Note: the PDK is modified. The flow below ran on IHP SG13G2 with a modified .lib file, in which the cells' delays, pin capacitances and power were randomly rescaled. The results are therefore not those of the original IHP SG13G2. The other PDK files (.lef, .gds, wire RC) are unchanged.

<file path="config.mk">
export PLATFORM = ihp-sg13g2
export DESIGN_NAME = mem_stage
export DESIGN_NICKNAME = d
export VERILOG_FILES = /design/src/rtl/mem_stage_pkg.sv /design/src/rtl/mem_access_fsm.sv /design/src/rtl/mem_stage.sv
export SDC_FILE = /design/constraint.sdc
export NUM_CORES = 1
export LEC_CHECK = 0
export ABC_AREA = 1
export ABC_CLOCK_PERIOD_IN_PS = 1500
export BUFFER_PORTS_ARGS = -buffer_cell sg13g2_buf_2
export CORE_MARGIN = 25
export CORE_UTILIZATION = 41
export DETAILED_ROUTE_END_ITERATION = 6
export HOLD_SLACK_MARGIN = 0.1
export LIB_FILES = /design/modified/sg13g2_stdcell_typ_1p20V_25C.lib
export MAX_ROUTING_LAYER = Metal4
export PLACE_DENSITY = 0.71
export SLEW_MARGIN = 20
export SYNTH_ARGS = -nofsm -noshare
export SYNTH_HDL_FRONTEND = slang
export SYNTH_SLANG_ARGS = --single-unit
</file>
<file path="constraint.sdc">
create_clock -name CLK -period 1.5 [get_ports CLK]
set_clock_uncertainty 0.2 [all_clocks]
set_input_delay 0.225 -clock CLK [delete_from_list [all_inputs] [get_ports CLK]]
set_output_delay 0.225 -clock CLK [all_outputs]
set_load 0.1 [all_outputs]
</file>
<file path="src/rtl/mem_stage_pkg.sv">
// Shared types and constants for the MIPS MEM stage: opcodes WB cares about,
// access-FSM state encoding, abort poison word and the EX/MEM register layout.
package mem_stage_pkg;

    localparam logic [5:0]  OP_LW  = 6'h23;
    localparam logic [5:0]  OP_SW  = 6'h2B;
    localparam logic [5:0]  OP_JAL = 6'h03;

    localparam logic [31:0] POISON = 32'hDEADBEEF;

    typedef enum logic [1:0] {
        ST_IDLE      = 2'd0,
        ST_WAIT      = 2'd1,
        ST_ERR_DRAIN = 2'd2
    } mem_state_e;

    typedef struct packed {
        logic        reg_write;
        logic        mem_to_reg;
        logic        branch;
        logic        jump;
        logic [5:0]  alu_op;
        logic [31:0] alu_out;
        logic [31:0] pc_branch;
        logic [4:0]  wb_addr;
    } ex_mem_t;

endpackage

</file>
<file path="src/rtl/mem_access_fsm.sv">
// Data-memory access sequencer: issues lw/sw to a handshaked RAM, times out
// missing acks, flags misaligned addresses and produces the pipeline stall.
// Ports: clk_i/rst_i; mem_op_i/we_i/addr_i/wdata_i = captured EX request;
// mem_ack_i/mem_rdata_i = RAM response; mem_*_o = RAM request (registered);
// stall_o = freeze upstream; kill_o = suppress WB of aborted instruction;
// err_o = sticky error; rdata_o = load data (or poison on timeout).
module mem_access_fsm
    import mem_stage_pkg::*;
#(
    parameter int ADDR_W      = 10,
    parameter int TIMEOUT_CYC = 16
) (
    input  logic              clk_i,
    input  logic              rst_i,
    input  logic              mem_op_i,
    input  logic              we_i,
    input  logic [ADDR_W+1:0] addr_i,
    input  logic [31:0]       wdata_i,
    input  logic              mem_ack_i,
    input  logic [31:0]       mem_rdata_i,
    output logic              stall_o,
    output logic              kill_o,
    output logic              mem_req_o,
    output logic              mem_we_o,
    output logic [ADDR_W-1:0] mem_addr_o,
    output logic [31:0]       mem_wdata_o,
    output logic              err_o,
    output logic [31:0]       rdata_o
);

    localparam int CNT_W = $clog2(TIMEOUT_CYC);
    localparam logic [CNT_W-1:0] CNT_LAST = CNT_W'(TIMEOUT_CYC - 1);

    mem_state_e        state_q;
    logic [CNT_W-1:0]  cnt_q;
    logic              kill_q;
    logic              req_q;
    logic              we_q;
    logic [ADDR_W-1:0] addr_q;
    logic [31:0]       wdata_q;
    logic              err_q;
    logic [31:0]       rdata_q;

    // Only IDLE lets the EX/MEM register capture, so every IDLE edge is a
    // capture edge; that is also where the kill of a drained instruction ends.
    always_ff @(posedge clk_i) begin
        if (rst_i) begin
            state_q <= ST_IDLE;
            cnt_q   <= '0;
            kill_q  <= 1'b0;
            req_q   <= 1'b0;
            we_q    <= 1'b0;
            addr_q  <= '0;
            wdata_q <= '0;
            err_q   <= 1'b0;
            rdata_q <= '0;
        end else begin
            unique case (state_q)
                ST_IDLE: begin
                    kill_q <= 1'b0;
                    if (mem_op_i) begin
                        if (addr_i[1:0] == 2'b00) begin
                            state_q <= ST_WAIT;
                            cnt_q   <= '0;
                            req_q   <= 1'b1;
                            we_q    <= we_i;
                            addr_q  <= addr_i[ADDR_W+1:2];
                            wdata_q <= wdata_i;
                        end else begin
                            state_q <= ST_ERR_DRAIN;
                            err_q   <= 1'b1;
                            kill_q  <= 1'b1;
                        end
                    end
                end
                ST_WAIT: begin
                    if (mem_ack_i) begin
                        state_q <= ST_IDLE;
                        req_q   <= 1'b0;
                        we_q    <= 1'b0;
                        if (!we_q) rdata_q <= mem_rdata_i;
                    end else if (cnt_q == CNT_LAST) begin
                        state_q <= ST_ERR_DRAIN;
                        req_q   <= 1'b0;
                        we_q    <= 1'b0;
                        err_q   <= 1'b1;
                        kill_q  <= 1'b1;
                        if (!we_q) rdata_q <= POISON;
                    end else begin
                        cnt_q <= cnt_q + 1'b1;
                    end
                end
                ST_ERR_DRAIN: begin
                    state_q <= ST_IDLE;
                end
                default: begin
                    state_q <= ST_IDLE;
                end
            endcase
        end
    end

    // Stall depends on state only, so mem_ack never reaches upstream enables.
    assign stall_o     = (state_q == ST_WAIT) | (state_q == ST_ERR_DRAIN);
    assign kill_o      = kill_q;
    assign mem_req_o   = req_q;
    assign mem_we_o    = we_q;
    assign mem_addr_o  = addr_q;
    assign mem_wdata_o = wdata_q;
    assign err_o       = err_q;
    assign rdata_o     = rdata_q;

endmodule

</file>
<file path="src/rtl/mem_stage.sv">
// MEM stage of the 5-stage MIPS pipeline: EX/MEM register, data-memory access
// and WB/IF-facing outputs. Inputs *E/*_in come from EX; *M/*_M go to WB/IF;
// mem_* is the data-RAM handshake; StallM freezes IF/ID/EX; mem_err is sticky.
module mem_stage
    import mem_stage_pkg::*;
#(
    parameter int ADDR_W      = 10,
    parameter int TIMEOUT_CYC = 16
) (
    input  logic              CLK,
    input  logic              RESET,
    input  logic              RegWriteE,
    input  logic              MemtoRegE,
    input  logic              MemWriteE,
    input  logic              BranchE,
    input  logic              JumpE,
    input  logic [5:0]        ALUopE,
    input  logic [31:0]       ALUOut_in,
    input  logic [31:0]       WriteData_in,
    input  logic [31:0]       PCBranch_in,
    input  logic [4:0]        wb_addr_in,
    output logic              StallM,
    output logic              mem_req,
    output logic              mem_we,
    output logic [ADDR_W-1:0] mem_addr,
    output logic [31:0]       mem_wdata,
    input  logic [31:0]       mem_rdata,
    input  logic              mem_ack,
    output logic              RegWriteM,
    output logic              MemtoRegM,
    output logic              BranchM,
    output logic              JumpM,
    output logic [5:0]        ALUopM,
    output logic [31:0]       ALUOutM,
    output logic [31:0]       ReadDataM,
    output logic [31:0]       PCBranchM,
    output logic [4:0]        wb_addr_M,
    output logic              mem_err
);

    ex_mem_t ex_mem_q;
    ex_mem_t ex_mem_d;
    logic    kill;

    always_comb begin
        ex_mem_d = ex_mem_q;
        if (!StallM) begin
            ex_mem_d.reg_write  = RegWriteE;
            ex_mem_d.mem_to_reg = MemtoRegE;
            ex_mem_d.branch     = BranchE;
            ex_mem_d.jump       = JumpE;
            ex_mem_d.alu_op     = ALUopE;
            ex_mem_d.alu_out    = ALUOut_in;
            ex_mem_d.pc_branch  = PCBranch_in;
            ex_mem_d.wb_addr    = wb_addr_in;
        end
    end

    always_ff @(posedge CLK) begin
        if (RESET) ex_mem_q <= '0;
        else       ex_mem_q <= ex_mem_d;
    end

    mem_access_fsm #(
        .ADDR_W      (ADDR_W),
        .TIMEOUT_CYC (TIMEOUT_CYC)
    ) u_fsm (
        .clk_i       (CLK),
        .rst_i       (RESET),
        .mem_op_i    (MemtoRegE | MemWriteE),
        .we_i        (MemWriteE),
        .addr_i      (ALUOut_in[ADDR_W+1:0]),
        .wdata_i     (WriteData_in),
        .mem_ack_i   (mem_ack),
        .mem_rdata_i (mem_rdata),
        .stall_o     (StallM),
        .kill_o      (kill),
        .mem_req_o   (mem_req),
        .mem_we_o    (mem_we),
        .mem_addr_o  (mem_addr),
        .mem_wdata_o (mem_wdata),
        .err_o       (mem_err),
        .rdata_o     (ReadDataM)
    );

    // Bubble WB while the access is pending and after an aborted access,
    // so an instruction writes the register file exactly once (or never).
    assign RegWriteM = ex_mem_q.reg_write  & ~StallM & ~kill;
    assign MemtoRegM = ex_mem_q.mem_to_reg & ~StallM & ~kill;
    assign BranchM   = ex_mem_q.branch;
    assign JumpM     = ex_mem_q.jump;
    assign ALUopM    = ex_mem_q.alu_op;
    assign ALUOutM   = ex_mem_q.alu_out;
    assign PCBranchM = ex_mem_q.pc_branch;
    assign wb_addr_M = ex_mem_q.wb_addr;

endmodule
</file>
<file path="ihp-sg13g2_excerpts/config.mk">
# Excerpt of ihp-sg13g2/config.mk
# A value set with ?= is a default, which the design's own settings replace.
export DONT_USE_CELLS += \
sg13g2_lgcp_1 \
sg13g2_sighold \
sg13g2_slgcp_1 \
sg13g2_dfrbp_2
export IO_PLACER_V ?= Metal2
export IO_PLACER_H ?= Metal3
export MIN_ROUTING_LAYER    ?= Metal2
export MAX_ROUTING_LAYER    ?= Metal5
</file>
<file path="ihp-sg13g2_excerpts/tech.lef">
# Excerpt of ihp-sg13g2/lef/sg13g2_tech.lef
LAYER Metal1
  TYPE ROUTING ;
  DIRECTION HORIZONTAL ;
  PITCH 0.42 ;
  WIDTH 0.16 ;
END Metal1
LAYER Metal2
  TYPE ROUTING ;
  DIRECTION VERTICAL ;
  PITCH 0.48 ;
  WIDTH 0.20 ;
END Metal2
LAYER Metal3
  TYPE ROUTING ;
  DIRECTION HORIZONTAL ;
  PITCH 0.42 ;
  WIDTH 0.20 ;
END Metal3
LAYER Metal4
  TYPE ROUTING ;
  DIRECTION VERTICAL ;
  PITCH 0.48 ;
  WIDTH 0.20 ;
END Metal4
LAYER Metal5
  TYPE ROUTING ;
  DIRECTION HORIZONTAL ;
  PITCH 0.42 ;
  WIDTH 0.20 ;
END Metal5
# Excerpt of ihp-sg13g2/lef/sg13g2_stdcell.lef
SITE CoreSite
  CLASS CORE ;
  SIZE 0.48 BY 3.78 ;
END CoreSite
</file>
<file path="ihp-sg13g2_excerpts/setRC.tcl">
# Excerpt of ihp-sg13g2/setRC.tcl
# Resistance in kohm and capacitance in pF, per um of wire. Final timing uses extracted values instead.
set_layer_rc -layer Metal2 -resistance 2.53519E-03 -capacitance 1.69121E-04
set_layer_rc -layer Metal3 -resistance 1.54329E-03 -capacitance 1.82832E-04
set_layer_rc -layer Metal4 -resistance 6.31424E-04 -capacitance 1.66454E-04
set_layer_rc -layer Metal5 -resistance 6.84051E-04 -capacitance 8.57431E-05
set_wire_rc -signal -resistance 2.07259E-03 -capacitance 1.73072E-04
set_wire_rc -clock -resistance 2.48603E-03 -capacitance 1.44812E-04
</file>
<file path="ihp-sg13g2_excerpts/modified/cells.lib">
/* modified .lib (not the original values) */
/* Excerpt of the modified library that the flow read. Cells: for some kinds of gate, the type with
   the most instances after synthesis of run 1. Some cells of the worst setup path after synthesis
   of run 1 are included. Delay tables are given for some arcs of that path, cut to the rows and
   columns near its slews and loads. Further tables are examples, with their first few index points
   only. Other cells, attributes and tables are omitted. */
/* /design/modified/sg13g2_stdcell_typ_1p20V_25C.lib (modified) */
library (sg13g2_stdcell_typ_1p20V_25C) {
  delay_model : table_lookup;
  capacitive_load_unit (1,pf);
  leakage_power_unit : "1pW";
  time_unit : "1ns";
  voltage_unit : "1V";
  input_threshold_pct_fall : 50;
  input_threshold_pct_rise : 50;
  nom_voltage : 1.2;
  output_threshold_pct_fall : 50;
  output_threshold_pct_rise : 50;
  slew_lower_threshold_pct_fall : 20;
  slew_lower_threshold_pct_rise : 20;
  slew_upper_threshold_pct_fall : 80;
  slew_upper_threshold_pct_rise : 80;
  power_lut_template (POWER_7x7ds1) {
    variable_1 : input_transition_time;
    variable_2 : total_output_net_capacitance;
  }
  lu_table_template (TIMING_DELAY_7x7ds1) {
    variable_1 : input_net_transition;
    variable_2 : total_output_net_capacitance;
  }
  power_lut_template (passive_POWER_7x1ds1) {
    variable_1 : input_transition_time;
  }
  cell (sg13g2_a21oi_1) {
    area : 9.072;
    cell_leakage_power : 137.372;
    pin (Y) {
      direction : "output";
      function : "!((A1*A2)+B1)";
      timing () {
        related_pin : "A1";
        timing_sense : negative_unate;
        timing_type : combinational;
        cell_rise (TIMING_DELAY_7x7ds1) {
          index_1 ("0.0186, 0.0966, 0.174");
          index_2 ("0.001, 0.0234, 0.039");
          values ( \
            "0.087253, 0.332388, 0.499849", \
            "0.135125, 0.392761, 0.561011", \
            "0.16133, 0.443521, 0.613912" \
          );
        }
      }
      internal_power () {
        related_pin : "B1";
        rise_power (POWER_7x7ds1) {
          index_1 ("0.0186, 0.0966");
          index_2 ("0.001, 0.0234, 0.039");
          values ( \
            "0.00132287, 0.00158681, 0.00156246", \
            "0.0012878, 0.00144001, 0.00146834" \
          );
        }
      }
    }
    pin (A1) {
      direction : "input";
      capacitance : 0.00286322;
      rise_capacitance : 0.00283662;
      fall_capacitance : 0.00288982;
    }
    pin (A2) {
      direction : "input";
      capacitance : 0.00289702;
      rise_capacitance : 0.00294103;
      fall_capacitance : 0.002853;
    }
    pin (B1) {
      direction : "input";
      capacitance : 0.00273438;
      rise_capacitance : 0.00280136;
      fall_capacitance : 0.0026674;
    }
  }
  cell (sg13g2_and3_1) {
    area : 12.7008;
    cell_leakage_power : 126.129;
    pin (X) {
      direction : "output";
      function : "(A*B*C)";
      timing () {
        related_pin : "A";
        timing_sense : positive_unate;
        timing_type : combinational;
        cell_rise (TIMING_DELAY_7x7ds1) {
          index_1 ("0.0186, 0.0966, 0.174");
          index_2 ("0.0648, 0.108, 0.18");
          values ( \
            "0.413493, 0.589141, 0.881974", \
            "0.461408, 0.637157, 0.929684", \
            "0.498045, 0.674058, 0.966659" \
          );
        }
      }
    }
    pin (A) {
      direction : "input";
      capacitance : 0.00185108;
      rise_capacitance : 0.00184588;
      fall_capacitance : 0.00185627;
    }
    pin (B) {
      direction : "input";
      capacitance : 0.00183552;
      rise_capacitance : 0.00186627;
      fall_capacitance : 0.00180477;
    }
    pin (C) {
      direction : "input";
      capacitance : 0.00184141;
      rise_capacitance : 0.00188093;
      fall_capacitance : 0.0018019;
    }
  }
  cell (sg13g2_buf_1) {
    area : 7.2576;
    cell_leakage_power : 130.174;
    pin (X) {
      direction : "output";
      function : "A";
    }
    pin (A) {
      direction : "input";
      capacitance : 0.00178808;
      rise_capacitance : 0.00181126;
      fall_capacitance : 0.0017649;
    }
  }
  cell (sg13g2_buf_2) {
    area : 9.072;
    pin (X) {
      direction : "output";
      function : "A";
      timing () {
        related_pin : "A";
        timing_sense : positive_unate;
        timing_type : combinational;
        cell_rise (TIMING_DELAY_7x7ds1) {
          index_1 ("0.0186, 0.0966");
          index_2 ("0.001, 0.0468");
          values ( \
            "0.0622358, 0.140084", \
            "0.103794, 0.182843" \
          );
        }
      }
    }
    pin (A) {
      direction : "input";
      capacitance : 0.00206922;
      rise_capacitance : 0.00210377;
      fall_capacitance : 0.00203466;
    }
  }
  cell (sg13g2_dfrbpq_1) {
    area : 48.9888;
    cell_leakage_power : 730.038;
    pin (Q) {
      direction : "output";
      function : "IQ";
      timing () {
        related_pin : "CLK";
        timing_sense : non_unate;
        timing_type : rising_edge;
        cell_fall (TIMING_DELAY_7x7ds1) {
          index_1 ("0.0186, 0.0966");
          index_2 ("0.001, 0.0234, 0.039");
          values ( \
            "0.205199, 0.278127, 0.324162", \
            "0.255219, 0.328314, 0.374532" \
          );
        }
      }
    }
    pin (CLK) {
      direction : "input";
      capacitance : 0.00274198;
      rise_capacitance : 0.00293966;
      fall_capacitance : 0.00251136;
      internal_power () {
        rise_power (passive_POWER_7x1ds1) {
          index_1 ("0.0186, 0.0966, 0.174");
          values ( \
            "0.00961072, 0.00927463, 0.0092976" \
          );
        }
      }
    }
    pin (D) {
      direction : "input";
      capacitance : 0.00140542;
      rise_capacitance : 0.00139543;
      fall_capacitance : 0.00141542;
    }
    pin (RESET_B) {
      direction : "input";
      capacitance : 0.00503579;
      rise_capacitance : 0.00504562;
      fall_capacitance : 0.0050276;
    }
    ff (IQ,IQN) {
      clear : "RESET_B'";
      clocked_on : "CLK";
      next_state : "D";
    }
  }
  cell (sg13g2_inv_1) {
    area : 5.4432;
    cell_leakage_power : 78.754;
    pin (Y) {
      direction : "output";
      function : "!(A)";
      timing () {
        related_pin : "A";
        timing_sense : negative_unate;
        timing_type : combinational;
        cell_fall (TIMING_DELAY_7x7ds1) {
          index_1 ("0.0186, 0.0966, 0.174");
          index_2 ("0.001, 0.0234");
          values ( \
            "0.0302234, 0.109665", \
            "0.06032, 0.179132", \
            "0.0766183, 0.23088" \
          );
        }
      }
    }
    pin (A) {
      direction : "input";
      capacitance : 0.00275275;
      rise_capacitance : 0.00280243;
      fall_capacitance : 0.00270308;
    }
  }
  cell (sg13g2_nand2_1) {
    area : 7.2576;
    pin (Y) {
      direction : "output";
      function : "!(A*B)";
      timing () {
        related_pin : "A";
        timing_sense : negative_unate;
        timing_type : combinational;
        cell_rise (TIMING_DELAY_7x7ds1) {
          index_1 ("0.0186, 0.0966");
          index_2 ("0.001, 0.0234, 0.039");
          values ( \
            "0.0327139, 0.125079, 0.187338", \
            "0.0629361, 0.186499, 0.250979" \
          );
        }
      }
    }
    pin (A) {
      direction : "input";
      capacitance : 0.00277049;
      rise_capacitance : 0.00281053;
      fall_capacitance : 0.00273045;
    }
    pin (B) {
      direction : "input";
      capacitance : 0.002859;
      rise_capacitance : 0.00297219;
      fall_capacitance : 0.00274579;
    }
  }
  cell (sg13g2_nand2b_1) {
    area : 9.072;
    cell_leakage_power : 104.181;
    pin (Y) {
      direction : "output";
      function : "!(!A_N*B)";
    }
    pin (A_N) {
      direction : "input";
      capacitance : 0.00215249;
      rise_capacitance : 0.00218122;
      fall_capacitance : 0.00212377;
    }
    pin (B) {
      direction : "input";
      capacitance : 0.00290436;
      rise_capacitance : 0.00301796;
      fall_capacitance : 0.00279076;
    }
  }
  cell (sg13g2_nor2_1) {
    area : 7.2576;
    cell_leakage_power : 105.313;
    pin (Y) {
      direction : "output";
      function : "!(A+B)";
    }
    pin (A) {
      direction : "input";
      capacitance : 0.00316231;
      rise_capacitance : 0.00313267;
      fall_capacitance : 0.00319195;
    }
    pin (B) {
      direction : "input";
      capacitance : 0.00303582;
      rise_capacitance : 0.00311248;
      fall_capacitance : 0.00295915;
    }
  }
  cell (sg13g2_nor2_2) {
    area : 10.8864;
    pin (Y) {
      direction : "output";
      function : "!(A+B)";
      timing () {
        related_pin : "A";
        timing_sense : negative_unate;
        timing_type : combinational;
        cell_rise (TIMING_DELAY_7x7ds1) {
          index_1 ("0.0186, 0.0966");
          index_2 ("0.001, 0.0234");
          values ( \
            "0.0531827, 0.143374", \
            "0.0846829, 0.184812" \
          );
        }
      }
    }
    pin (A) {
      direction : "input";
      capacitance : 0.00603545;
      rise_capacitance : 0.0059879;
      fall_capacitance : 0.006083;
    }
    pin (B) {
      direction : "input";
      capacitance : 0.00582849;
      rise_capacitance : 0.00598116;
      fall_capacitance : 0.00567581;
    }
  }
  cell (sg13g2_o21ai_1) {
    area : 9.072;
    cell_leakage_power : 127.906;
    pin (Y) {
      direction : "output";
      function : "!((A1+A2)*B1)";
      timing () {
        related_pin : "A1";
        timing_sense : negative_unate;
        timing_type : combinational;
        cell_rise (TIMING_DELAY_7x7ds1) {
          index_1 ("0.0186, 0.0966, 0.174");
          index_2 ("0.001, 0.0234, 0.039");
          values ( \
            "0.0815466, 0.272825, 0.4038", \
            "0.116325, 0.312359, 0.44368", \
            "0.138938, 0.346193, 0.477995" \
          );
        }
      }
      internal_power () {
        related_pin : "B1";
        rise_power (POWER_7x7ds1) {
          index_1 ("0.0186, 0.0966");
          index_2 ("0.001, 0.0234");
          values ( \
            "0.00103568, 0.00134975", \
            "0.000941892, 0.00120541" \
          );
        }
      }
    }
    pin (A1) {
      direction : "input";
      capacitance : 0.00300068;
      rise_capacitance : 0.00308312;
      fall_capacitance : 0.00291824;
    }
    pin (A2) {
      direction : "input";
      capacitance : 0.00297313;
      rise_capacitance : 0.00313951;
      fall_capacitance : 0.00280676;
    }
    pin (B1) {
      direction : "input";
      capacitance : 0.00285657;
      rise_capacitance : 0.00293666;
      fall_capacitance : 0.00277648;
    }
  }
  cell (sg13g2_tiehi) {
    area : 7.2576;
    cell_leakage_power : 51.0982;
    pin (L_HI) {
      direction : "output";
      function : "1";
    }
  }
}
</file>
# results with the modified .lib
# Cells and area after synthesis of run 1, for the excerpt's cell types
# synth_cell_usage
lib_cell	n	area_um2
dfrbpq_1	163	7985.2
inv_1	152	827.4
a21oi_1	151	1369.9
o21ai_1	135	1224.7
buf_1	99	718.5
buf_2	27	244.9
nor2_1	27	196.0
nand2b_1	24	217.7
nand2_1	22	159.7
nor2_2	3	32.7
and3_1	2	25.4
tiehi	1	7.3
other types (7)	47	564.3
total	853	13573.5

# Cell delays on the worst setup path before layout of run 1
# OpenSTA, ideal clock, no wires.
# synth_launch
kind	register to output
launch_clk_at_ns	0.0000
# synth_path_arcs
lib_cell	pins	edges	in_slew_ns	output_load_pF	arc_delay_ns
dfrbpq_1	CLK -> Q	rise -> fall	0.0000	0.0147	0.2379
nor2_2	A -> Y	fall -> rise	0.0715	0.0168	0.1430
inv_1	A -> Y	rise -> fall	0.1250	0.0027	0.0765
nand2_1	A -> Y	fall -> rise	0.0521	0.0021	0.0509
buf_2	A -> X	rise -> rise	0.0444	0.0216	0.1112
buf_8	A -> X	rise -> rise	0.0619	0.0221	0.0946
buf_2	A -> X	rise -> rise	0.0294	0.0271	0.1124
and3_1	A -> X	rise -> rise	0.0732	0.1000	0.5902
# synth_capture
arrival_time_ns	1.4166
t_required_ns	1.0750
slack_ns	-0.3416

# results with the modified .lib
==> flow_summary_export.csv, run 1 <==
group,metric,value,unit
sta,setup-tns-final,-21.06,ns
pwr,ir_drop,5.71,mV
clock_tree,cts_max_path_buffers,3,
die,dieArea,0.0538,mm²
sta,setup_viol,155,
worst_setup_path,crit_arrival,1.84,ns
global_route,grt_pass1_wl,61500,µm
global_route,grt_max_degree,17,
sta,setup_ws,-0.406,ns
clock_tree,clkLatencyLatePin,0.38,ns
die,core-area,0.0322,mm²
die,num_rows,47,
min_path,hp-class,"input pin to register",
route,drc,0,
global_route,grt_pass1_vias,8155,
yosys,ys_seq_area_frac,0.588,
worst_setup_path,crit_family,"buffers and inverters",
die,initial_utilization,0.421,
final_layout,layout_commonest_cell,"buf_2",
route,wirelength,44500,µm
sta,worstMarginPinSlew,0.272,ns
pwr,p_leak,825,nW
pwr,p_int,8.19,mW
status,status,"complete, but fails checks",
worst_setup_path,cp-end-kind,"register",
sta,slew_headroom,0.891,
die,die_x,232,µm
worst_setup_path,cp_slowest_cell,"a21oi_1",
die,nWellTaps,0,
worst_setup_path,crit_buf_inv,6,
clock_tree,cts_inserted_buffers,49,
yosys,syn_area,0.0136,mm²
pwr,pwr-share-seq,0.482,
pwr,power.switching,3.48,mW
yosys,ys_ff_latch,163,
worst_setup_path,worstSetupPathType,"register to register",
route,ant_nets,0,
pwr,p_comb_frac,0.227,
clock_tree,cts_max_level,5,
pwr,p_per_area,483,mW/mm²
clock_tree,clockRootBuffer,"buf_8",
yosys,syn_inst,853,
clock_tree,cts.clk_slew.worst_paths,0.03,ns
sta,period_minus_slack,1.91,ns
yosys,ys.flop_type,"dfrbpq_1",
yosys,yosysUniqueCellTypes,19,
clock_tree,tritoncts,"built",
flow_run,cap_violations,0,
yosys,yosysTopAreaCellShare,0.588,
worst_setup_path,crit_chain,"nor2_2 > buf_2 > nand2_2 > nor2_2 > buf_2 > buf_8 > buf_8 > buf_16 > buf_16 > o21ai_1 > a21oi_1",
route,wire_per_inst,28.2,µm
final_layout,nNetsFinal,1723,
placed_design,portBuffers,303,
status,violations,"fanout limit, setup timing",
worst_setup_path,required,1.44,ns
sta,rsz0062_at_grt,"yes",
sta,fmax,0.525,GHz
worst_setup_path,slowest_delay,0.28,ns
die,chipHeight,232,µm
route,via_per_inst,5.26,
worst_setup_path,cp-start-kind,"register",
pwr,sw_frac_of_total,0.298,
pwr,clkPwrFrac,0.290,
global_route,track_usage,0.139,
placed_design,dp_hpwl,27900,µm
worst_setup_path,cp_max_fo,5,
global_route,gr-total-overflow,0,
global_route,antenna_found_initial,0,
yosys,synth_area_per_cell,15.9,µm²
final_layout,layout_common_cells,"337 x buf_2, 163 x tiehi, 159 x dfrbpq_1",
sta,fin_crit_sh,1.27,
route,drt-pass1-iter-count,5,
route,drtIter0Drc,648,
final_layout,layout-drive-gt1-share,0.371,
placed_design,place.gp.congestion,0.746,
pwr,p_total,11.7,mW
final_layout,area_growth,78.1,%
yosys,synth_area_leaders,"dfrbpq_1 59%, a21oi_1 10%, o21ai_1 9.0%",
final_layout,antenna_cells,0,
final_layout,fillerInstances,1229,
sta,drv_slew,0,
sta,final-hold-violation-count,0,
sta,drv_fanout,1,
route,dr_total_vias,8306,
yosys,yosys_warnings,1,
die,ios,304,
yosys,synth_top_area_cell,"dfrbpq_1",
clock_tree,cts.sink_count,163,
[power groups by stage]
stage | clock network, mW | logic, mW | registers (mW)
2_1_floorplan | 0 | 1.27 | 6.01
4_1_cts | 3.41 | 2.47 | 5.61
6_report | 3.39 | 2.65 | 5.63
3_3_place_gp | 0 | 2.05 | 5.65
3_5_place_dp | 0 | 2.07 | 5.66
5_1_grt | 3.64 | 2.79 | 5.65
[state kept, by name, summed over array words and instances, names as in the netlist]
name / cells
PCBranchM: 32
u_fsm.kill_o: 1
u_fsm.state_q: 2
JumpM: 1
u_fsm.mem_wdata_o: 32
BranchM: 1
u_fsm.mem_addr_o: 10
ALUOutM: 32
u_fsm.rdata_o: 32
ex_mem_q: 2
wb_addr_M: 5
u_fsm.err_o: 1
u_fsm.mem_we_o: 1
ALUopM: 6
u_fsm.mem_req_o: 1
u_fsm.cnt_q: 4
[per-layer routing]
metal	up-vias	GRT usage	wire length, µm
Metal3	302	0.141	17000
Metal2	3914	0.272	25500
Metal4	0	0.00233	1970
Metal5	-	-	0
Metal1	4090	-	-
[cell type report]
type                       instances  area (µm²)  area share
multi-input combinational        399        4240       0.176
timing repair buffer             645        8340       0.345
sequential                       163        7990       0.331
inverter                         155         858      0.0355
tie                              163        1180      0.0489
clock buffer                      53        1550      0.0643
[metrics by stage]
| stage | setup WS (ns) | hold slack, ns | util | cells | cell area, µm² |
|---|---|---|---|---|---|
| floorplan | -0.128 | 0.192 | - | 1015 | 14800 |
| global placement | -0.177 | 0.184 | 0.541 | 1322 | 17500 |
| detailed placement | -0.258 | 0.188 | 0.541 | 1322 | 17500 |
| CTS | -0.249 | 0.123 | 0.720 | 1556 | 23200 |
| global route | -0.478 | 0.143 | 0.750 | 1578 | 24200 |
| finish | -0.406 | 0.147 | 0.750 | 1578 | 24200 |
[repair_timing]
item,CTS,global route
gates resized for setup,188,128
hold endpoints to repair,156,0
setup buffers,40,31
pin swaps,31,35
endpoints found under the setup margin,153,167
hold buffers,146,0
[kinds of logic (layout without fill, tap and decap cells)]
family                 Yosys count  after routing  share of synthesized area
AOI/OAI and AO/OA              286            286                      0.191
DFF                            163            163                      0.588
and+or+nand+nor                113            113                     0.0735
buffers and inverters          290            853                      0.147
other                            1            163                   0.000535
[worst register-to-register path, stage by stage, from the launching register on]
cell      delay [ns]
dfrbpq_2        0.26
nor2_2          0.11
buf_2           0.12
nand2_2         0.08
nor2_2          0.09
buf_2           0.11
buf_8           0.09
buf_8           0.08
buf_16          0.08
buf_16          0.08
o21ai_1         0.10
a21oi_1         0.28
[synthesized netlist by cell type (4+ instances only)]
master	n
buf_4	4
o21ai_1	135
a21oi_1	151
nand2_1	22
buf_8	5
buf_2	27
buf_1	99
nor2b_1	4
nor2_1	27
inv_1	152
nand3_1	4
nor4_1	24
nand2b_1	24
dfrbpq_1	163
[path summary, 6_finish.rpt]
kind / slack, ns / to / depth (start not counted) / startpoint
max: -0.41 / u_fsm.mem_wdata_o[12] / 11 / u_fsm.state_q[0]
min: 0.15 / ALUOutM[0] / 5 / RESET
max reg2reg: -0.41 / u_fsm.mem_wdata_o[12] / 11 / u_fsm.state_q[0]
min reg2reg: 0.19 / u_fsm.err_o / 2 / u_fsm.err_o
No activity file was read; power rests on OpenSTA's default activity.
==> inputs of run 2 (changes only) <==
==> constraint.sdc (replaced) <==
create_clock -name CLK -period 1.5 [get_ports CLK]
set_clock_uncertainty 0.2 [all_clocks]
set_input_delay 0.075 -clock CLK [delete_from_list [all_inputs] [get_ports CLK]]
set_output_delay 0.075 -clock CLK [all_outputs]
set_load 0.1 [all_outputs]
# results with the modified .lib
==> run 2 against run 1 <==
Critical path type unchanged. Global-route usage about the same. Core utilization grew 3.6 points. Critical path depth did not move. Register-to-register slack gained 0.21 ns. Maximum frequency increased by 13%. Largest cell class unchanged. The flow still finishes with violations (fanout limit, setup timing). Sequential power hardly changed. Flip-flop and latch count is the same. Design area is 4.8% higher. Setup slack gained 0.21 ns. Die area unchanged.
==> flow_summary_export.csv, run 2 (same netlist as run 1, synthesis figures left out) <==
group,metric,value,unit
sta,fmax,0.591,GHz
global_route,metal4_usage,0.00409,
die,nWellTaps,0,
global_route,gr-usage-metal2,0.273,
min_path,hp-class,"input pin to register",
placed_design,place.gp.congestion,0.738,
clock_tree,clkLatencyLatePin,0.38,ns
sta,drv_slew,0,
clock_tree,cts_max_level,5,
worst_setup_path,regToRegStartpoint,"u_fsm.state_q[0]",
global_route,grt_pass1_vias,8051,
final_layout,stdcell_count,1594,
sta,period_minus_slack,1.69,ns
clock_tree,cts.clk_slew.worst_paths,0.03,ns
clock_tree,cts_max_path_buffers,3,
placed_design,placedCellCount,1324,
clock_tree,clockRootBuffer,"buf_8",
pwr,ir_drop,7.90,mV
die,core-area,0.0322,mm²
final_layout,stdcell_area,0.0253,mm²
worst_setup_path,critPathLaunch,"u_fsm.state_q[0]",
global_route,antenna_found_initial,0,
die,chipHeight,232,µm
route,drtIter0Drc,663,
die,dieArea,0.0538,mm²
sta,setup_ws,-0.191,ns
pwr,p_leak,809,nW
route,dr_wl_metal4,2580,µm
die,ios,304,
route,dr_total_vias,8540,
global_route,grt_pass1_wl,61200,µm
worst_setup_path,cp-end-kind,"register",
route,wire_per_inst,29.6,µm
final_layout,layout_commonest_cell,"buf_2",
global_route,grtUsagemetal3,0.140,
sta,worstMarginPinSlew,0.273,ns
status,violations,"fanout limit, setup timing",
worst_setup_path,required,1.51,ns
placed_design,pre_cts_ws,-0.156,ns
clock_tree,cts_inserted_buffers,49,
global_route,grt_max_degree,17,
sta,fin_crit_sh,1.13,
global_route,gr-total-overflow,0,
pwr,p_per_area,473,mW/mm²
route,wirelength,47100,µm
clock_tree,cts.sink_count,163,
worst_setup_path,cp_max_fo,3,
sta,slew_headroom,0.891,
sta,rsz0062_at_grt,"yes",
die,initial_utilization,0.421,
route,drt-pass1-iter-count,5,
route,wl_metal3,17800,µm
sta,setup_viol,135,
global_route,track_usage,0.139,
route,wl_metal2,26800,µm
placed_design,dp_hpwl,28000,µm
final_layout,area_growth,86.5,%
route,drc,0,
sta,final-hold-violation-count,0,
worst_setup_path,crit_arrival,1.70,ns
sta,setup-tns-final,-8.76,ns
placed_design,portBuffers,303,
final_layout,antenna_cells,0,
sta,whs,0.133,ns
placed_design,dpl_cell_area,0.0175,mm²
die,die_x,232,µm
worst_setup_path,reg2reg_depth,11,
sta,drv_fanout,1,
final_layout,nNetsFinal,1738,
global_route,globalRoute.busiestLayer,"Metal2",
final_layout,layout_common_cells,"329 x buf_2, 163 x tiehi, 159 x dfrbpq_1",
final_layout,layout-drive-gt1-share,0.370,
die,num_rows,47,
min_path,min_path_cells,3,
status,status,"complete, but fails checks",
route,ant_nets,0,
clock_tree,tritoncts,"built",
min_path,holdCritStartpoint,"RESET",
worst_setup_path,worstSetupPathType,"register to register",
flow_run,cap_violations,0,
worst_setup_path,cp-start-kind,"register",
route,via_per_inst,5.36,
pwr,p_total,12.0,mW
final_layout,final_util,0.785,
run 2: metal layers:
metal / vias up / share of wire
Metal5: - / 0
Metal4: 0 / 0.055
Metal3: 325 / 0.38
Metal2: 4074 / 0.57
Metal1: 4141 / -
run 2: worst paths after layout:
path | slack [ns] | endpoint
worst max-delay path | -0.19 | u_fsm.cnt_q[1]
worst min-delay path | 0.13 | u_fsm.state_q[0]
worst min register to register | 0.23 | u_fsm.err_o
worst max register to register | -0.19 | u_fsm.cnt_q[1]
run 2: worst max-delay path, cell delays in order (launching register included):
cell	delay [ns]
dfrbpq_2	0.25
nor2_2	0.12
buf_2	0.12
nand2_2	0.08
nor2_2	0.11
buf_1	0.11
inv_2	0.05
o21ai_1	0.07
buf_1	0.13
buf_1	0.09
a21oi_2	0.10
nor2_1	0.09
run 2: cell type report:
class                           count  area [µm²]
Timing Repair Buffer              660        9440
Sequential cell                   163        7990
Fill cell                        1085        6920
Multi-Input combinational cell    399        4260
Clock buffer                       54        1560
Tie cell                          163        1180
Inverter                          155         878
run 2: where the power goes:
part | internal [mW] | switching, mW
clock network | 2.01 | 1.37
logic | 0.898 | 2.06
registers | 5.50 | 0.132
run 2: timing repair:
| action | 4_1_cts | 5_1_grt |
|---|---|---|
| endpoints found under the setup margin | 146 | 162 |
| hold buffers | 155 | 0 |
| gates resized for setup | 157 | 189 |
| setup buffers | 21 | 41 |
| endpoints found under the hold margin | 163 | 0 |
| pin swaps | 10 | 49 |
==> inputs of run 3 (changes only) <==
--- a/config.mk
+++ b/config.mk
@@ -9,12 +9,12 @@
 export ABC_CLOCK_PERIOD_IN_PS = 1500
 export BUFFER_PORTS_ARGS = -buffer_cell sg13g2_buf_2
 export CORE_MARGIN = 25
-export CORE_UTILIZATION = 41
+export CORE_UTILIZATION = 30
 export DETAILED_ROUTE_END_ITERATION = 6
 export HOLD_SLACK_MARGIN = 0.1
 export LIB_FILES = /design/modified/sg13g2_stdcell_typ_1p20V_25C.lib
 export MAX_ROUTING_LAYER = Metal4
-export PLACE_DENSITY = 0.71
+export REMOVE_ABC_BUFFERS = 1
 export SLEW_MARGIN = 20
 export SYNTH_ARGS = -nofsm -noshare
 export SYNTH_HDL_FRONTEND = slang
# results with the modified .lib
==> run 3 against run 2 <==
The run still ends with fanout limit, setup timing unresolved. Clock power barely moved. Sequential share of layout area decreased by 0.31 points. Setup slack improved by 0.0031 ns. Flip-flop and latch count unchanged. Final cell count unchanged. Critical path depth down 1. Design area rose by 0.98%. Die area rose by 28%. Via count decreased by 4.0%. First-iteration DRC count decreased by 42%. Hold slack improved by 0.020 ns. Critical endpoint is now PCBranchM[17].
==> flow_summary_export.csv, run 3 (same netlist as run 1, synthesis figures left out) <==
group,metric,value,unit
route,dr_total_vias,8199,
clock_tree,cts.sink_count,163,
route,ant_nets,0,
final_layout,layout_commonest_cell,"buf_2",
worst_setup_path,required,1.48,ns
pwr,clkPwrFrac,0.283,
placed_design,place.gp.congestion,0.767,
status,status,"complete, but fails checks",
pwr,p_total,12.0,mW
worst_setup_path,regToRegStartpoint,"u_fsm.state_q[1]",
die,die_x,263,µm
die,chipHeight,263,µm
placed_design,dp_hpwl,29700,µm
route,wirelength,46200,µm
global_route,metal4_usage,0.00312,
clock_tree,clockRootBuffer,"buf_8",
final_layout,final_util,0.580,
final_layout,stdcell_count,1594,
die,ios,304,
global_route,gr-total-overflow,0,
clock_tree,clkLatencyLatePin,0.38,ns
final_layout,layout-drive-gt1-share,0.384,
sta,setup_viol,138,
sta,period_minus_slack,1.69,ns
route,drtIter0Drc,384,
route,via_per_inst,5.14,
route,wire_per_inst,29.0,µm
clock_tree,cts_max_path_buffers,3,
sta,whs,0.153,ns
worst_setup_path,reg2reg_depth,10,
sta,fin_crit_sh,1.13,
pwr,sw_frac_of_total,0.298,
worst_setup_path,crit_arrival,1.67,ns
placed_design,portBuffers,303,
sta,rsz0062_at_grt,"yes",
global_route,grtUsagemetal3,0.126,
sta,fmax,0.592,GHz
die,nWellTaps,0,
worst_setup_path,cp-start-kind,"register",
global_route,grt_pass1_wl,63600,µm
final_layout,nNetsFinal,1740,
clock_tree,tritoncts,"built",
die,dieArea,0.0690,mm²
final_layout,area_growth,88.4,%
die,num_rows,55,
final_layout,antenna_cells,0,
pwr,p_per_area,470,mW/mm²
sta,worstMarginPinSlew,0.272,ns
global_route,track_usage,0.112,
pwr,p_comb_frac,0.249,
clock_tree,cts_inserted_buffers,49,
worst_setup_path,critPathLaunch,"u_fsm.state_q[1]",
die,initial_utilization,0.308,
route,drc,0,
worst_setup_path,cp-end-kind,"register",
worst_setup_path,r2r-end,"PCBranchM[17]",
final_layout,fillerInstances,2094,
placed_design,placedCellCount,1330,
worst_setup_path,rrSetupSlack,-0.19,ns
worst_setup_path,endpoint,"PCBranchM[17]",
global_route,grt_max_degree,17,
global_route,antenna_found_initial,0,
pwr,p_int,8.43,mW
status,violations,"fanout limit, setup timing",
worst_setup_path,worstSetupPathType,"register to register",
pwr,p_leak,1440,nW
worst_setup_path,cp_max_fo,7,
die,core-area,0.0441,mm²
placed_design,pre_cts_ws,-0.191,ns
pwr,power.switching,3.58,mW
clock_tree,cts.clk_slew.worst_paths,0.03,ns
sta,drv_slew,0,
global_route,globalRoute.busiestLayer,"Metal2",
final_layout,layout_common_cells,"337 x buf_2, 163 x tiehi, 159 x dfrbpq_1",
flow_run,cap_violations,0,
sta,final-hold-violation-count,0,
route,drt-pass1-iter-count,5,
sta,drv_fanout,1,
min_path,hp-class,"input pin to register",
global_route,grt_pass1_vias,8366,
clock_tree,cts_max_level,5,
pwr,pwr-share-seq,0.468,
sta,setup_ws,-0.188,ns
pwr,ir_drop,5.39,mV
global_route,gr-usage-metal2,0.204,
sta,slew_headroom,0.892,
==> run 3: changes by cell type in the layout (fill, tap and decap cells not counted), sizes merged <==
cell,change
buf,+9
dlygate4sd3,-9
==> run 3: power groups by stage <==
stage	logic, mW	registers [mW]	clock network [mW]
6_report	2.99	5.62	3.40
4_1_cts	2.69	5.61	3.47
3_5_place_dp	2.10	5.65	0
2_1_floorplan	0.419	6.80	0
5_1_grt	3.13	5.64	3.69
3_3_place_gp	2.08	5.65	0
==> run 3: area by class of cell <==
| cell class | instances | area, µm² | share of cell area |
|---|---|---|---|
| timing repair buffer | 662 | 9710 | 0.380 |
| sequential | 163 | 7990 | 0.313 |
| multi-input combinational | 399 | 4260 | 0.167 |
| clock buffer | 52 | 1550 | 0.0605 |
| tie | 163 | 1180 | 0.0463 |
| inverter | 155 | 875 | 0.0342 |
==> run 3: what timing repair did <==
item | in CTS | in global routing
endpoints found under the setup margin | 158 | 166
hold buffers | 146 | 1
pin swaps | 37 | 48
hold endpoints to repair | 161 | 11
gates resized for setup | 254 | 140
setup buffers | 43 | 41
==> run 3: critical path, cell delays in order (launching register included) <==
cell	delay, ns
dfrbpq_2	0.26
buf_8	0.09
nand2_2	0.04
nand2_2	0.11
buf_8	0.12
buf_8	0.08
buf_16	0.09
buf_16	0.09
buf_16	0.08
o21ai_1	0.19
a21oi_2	0.13
==> run 3: routing by layer <==
layer | vias up | routed length, µm
Metal5 | - | 0
Metal4 | 0 | 1840
Metal3 | 225 | 19200
Metal2 | 3849 | 25200
Metal1 | 4125 | -
==> run 3: how the worst min path moves through the flow <==
stage	slack (ns)	start	cells past startpoint	endpoint
6_report	0.15	PCBranch_in[6]	4	PCBranchM[6]
5_1_grt	0.13	ALUOut_in[26]	4	ALUOutM[26]
4_1_cts	0.12	RESET	3	u_fsm.mem_we_o
3_5_place_dp	0.07	RESET	2	u_fsm.state_q[0]
3_3_place_gp	0.07	RESET	2	u_fsm.state_q[0]
2_1_floorplan	-0.05	RESET	1	u_fsm.state_q[0]
==> run 3: metrics by stage <==
step / cell area [µm²] / setup TNS (ns)
after global routing: 25600 / -22.38
after global placement: 17500 / -10.93
after detailed placement: 17500 / -17.49
final: 25600 / -10.08
after CTS: 24300 / -11.38
after floorplan: 13600 / -334.83
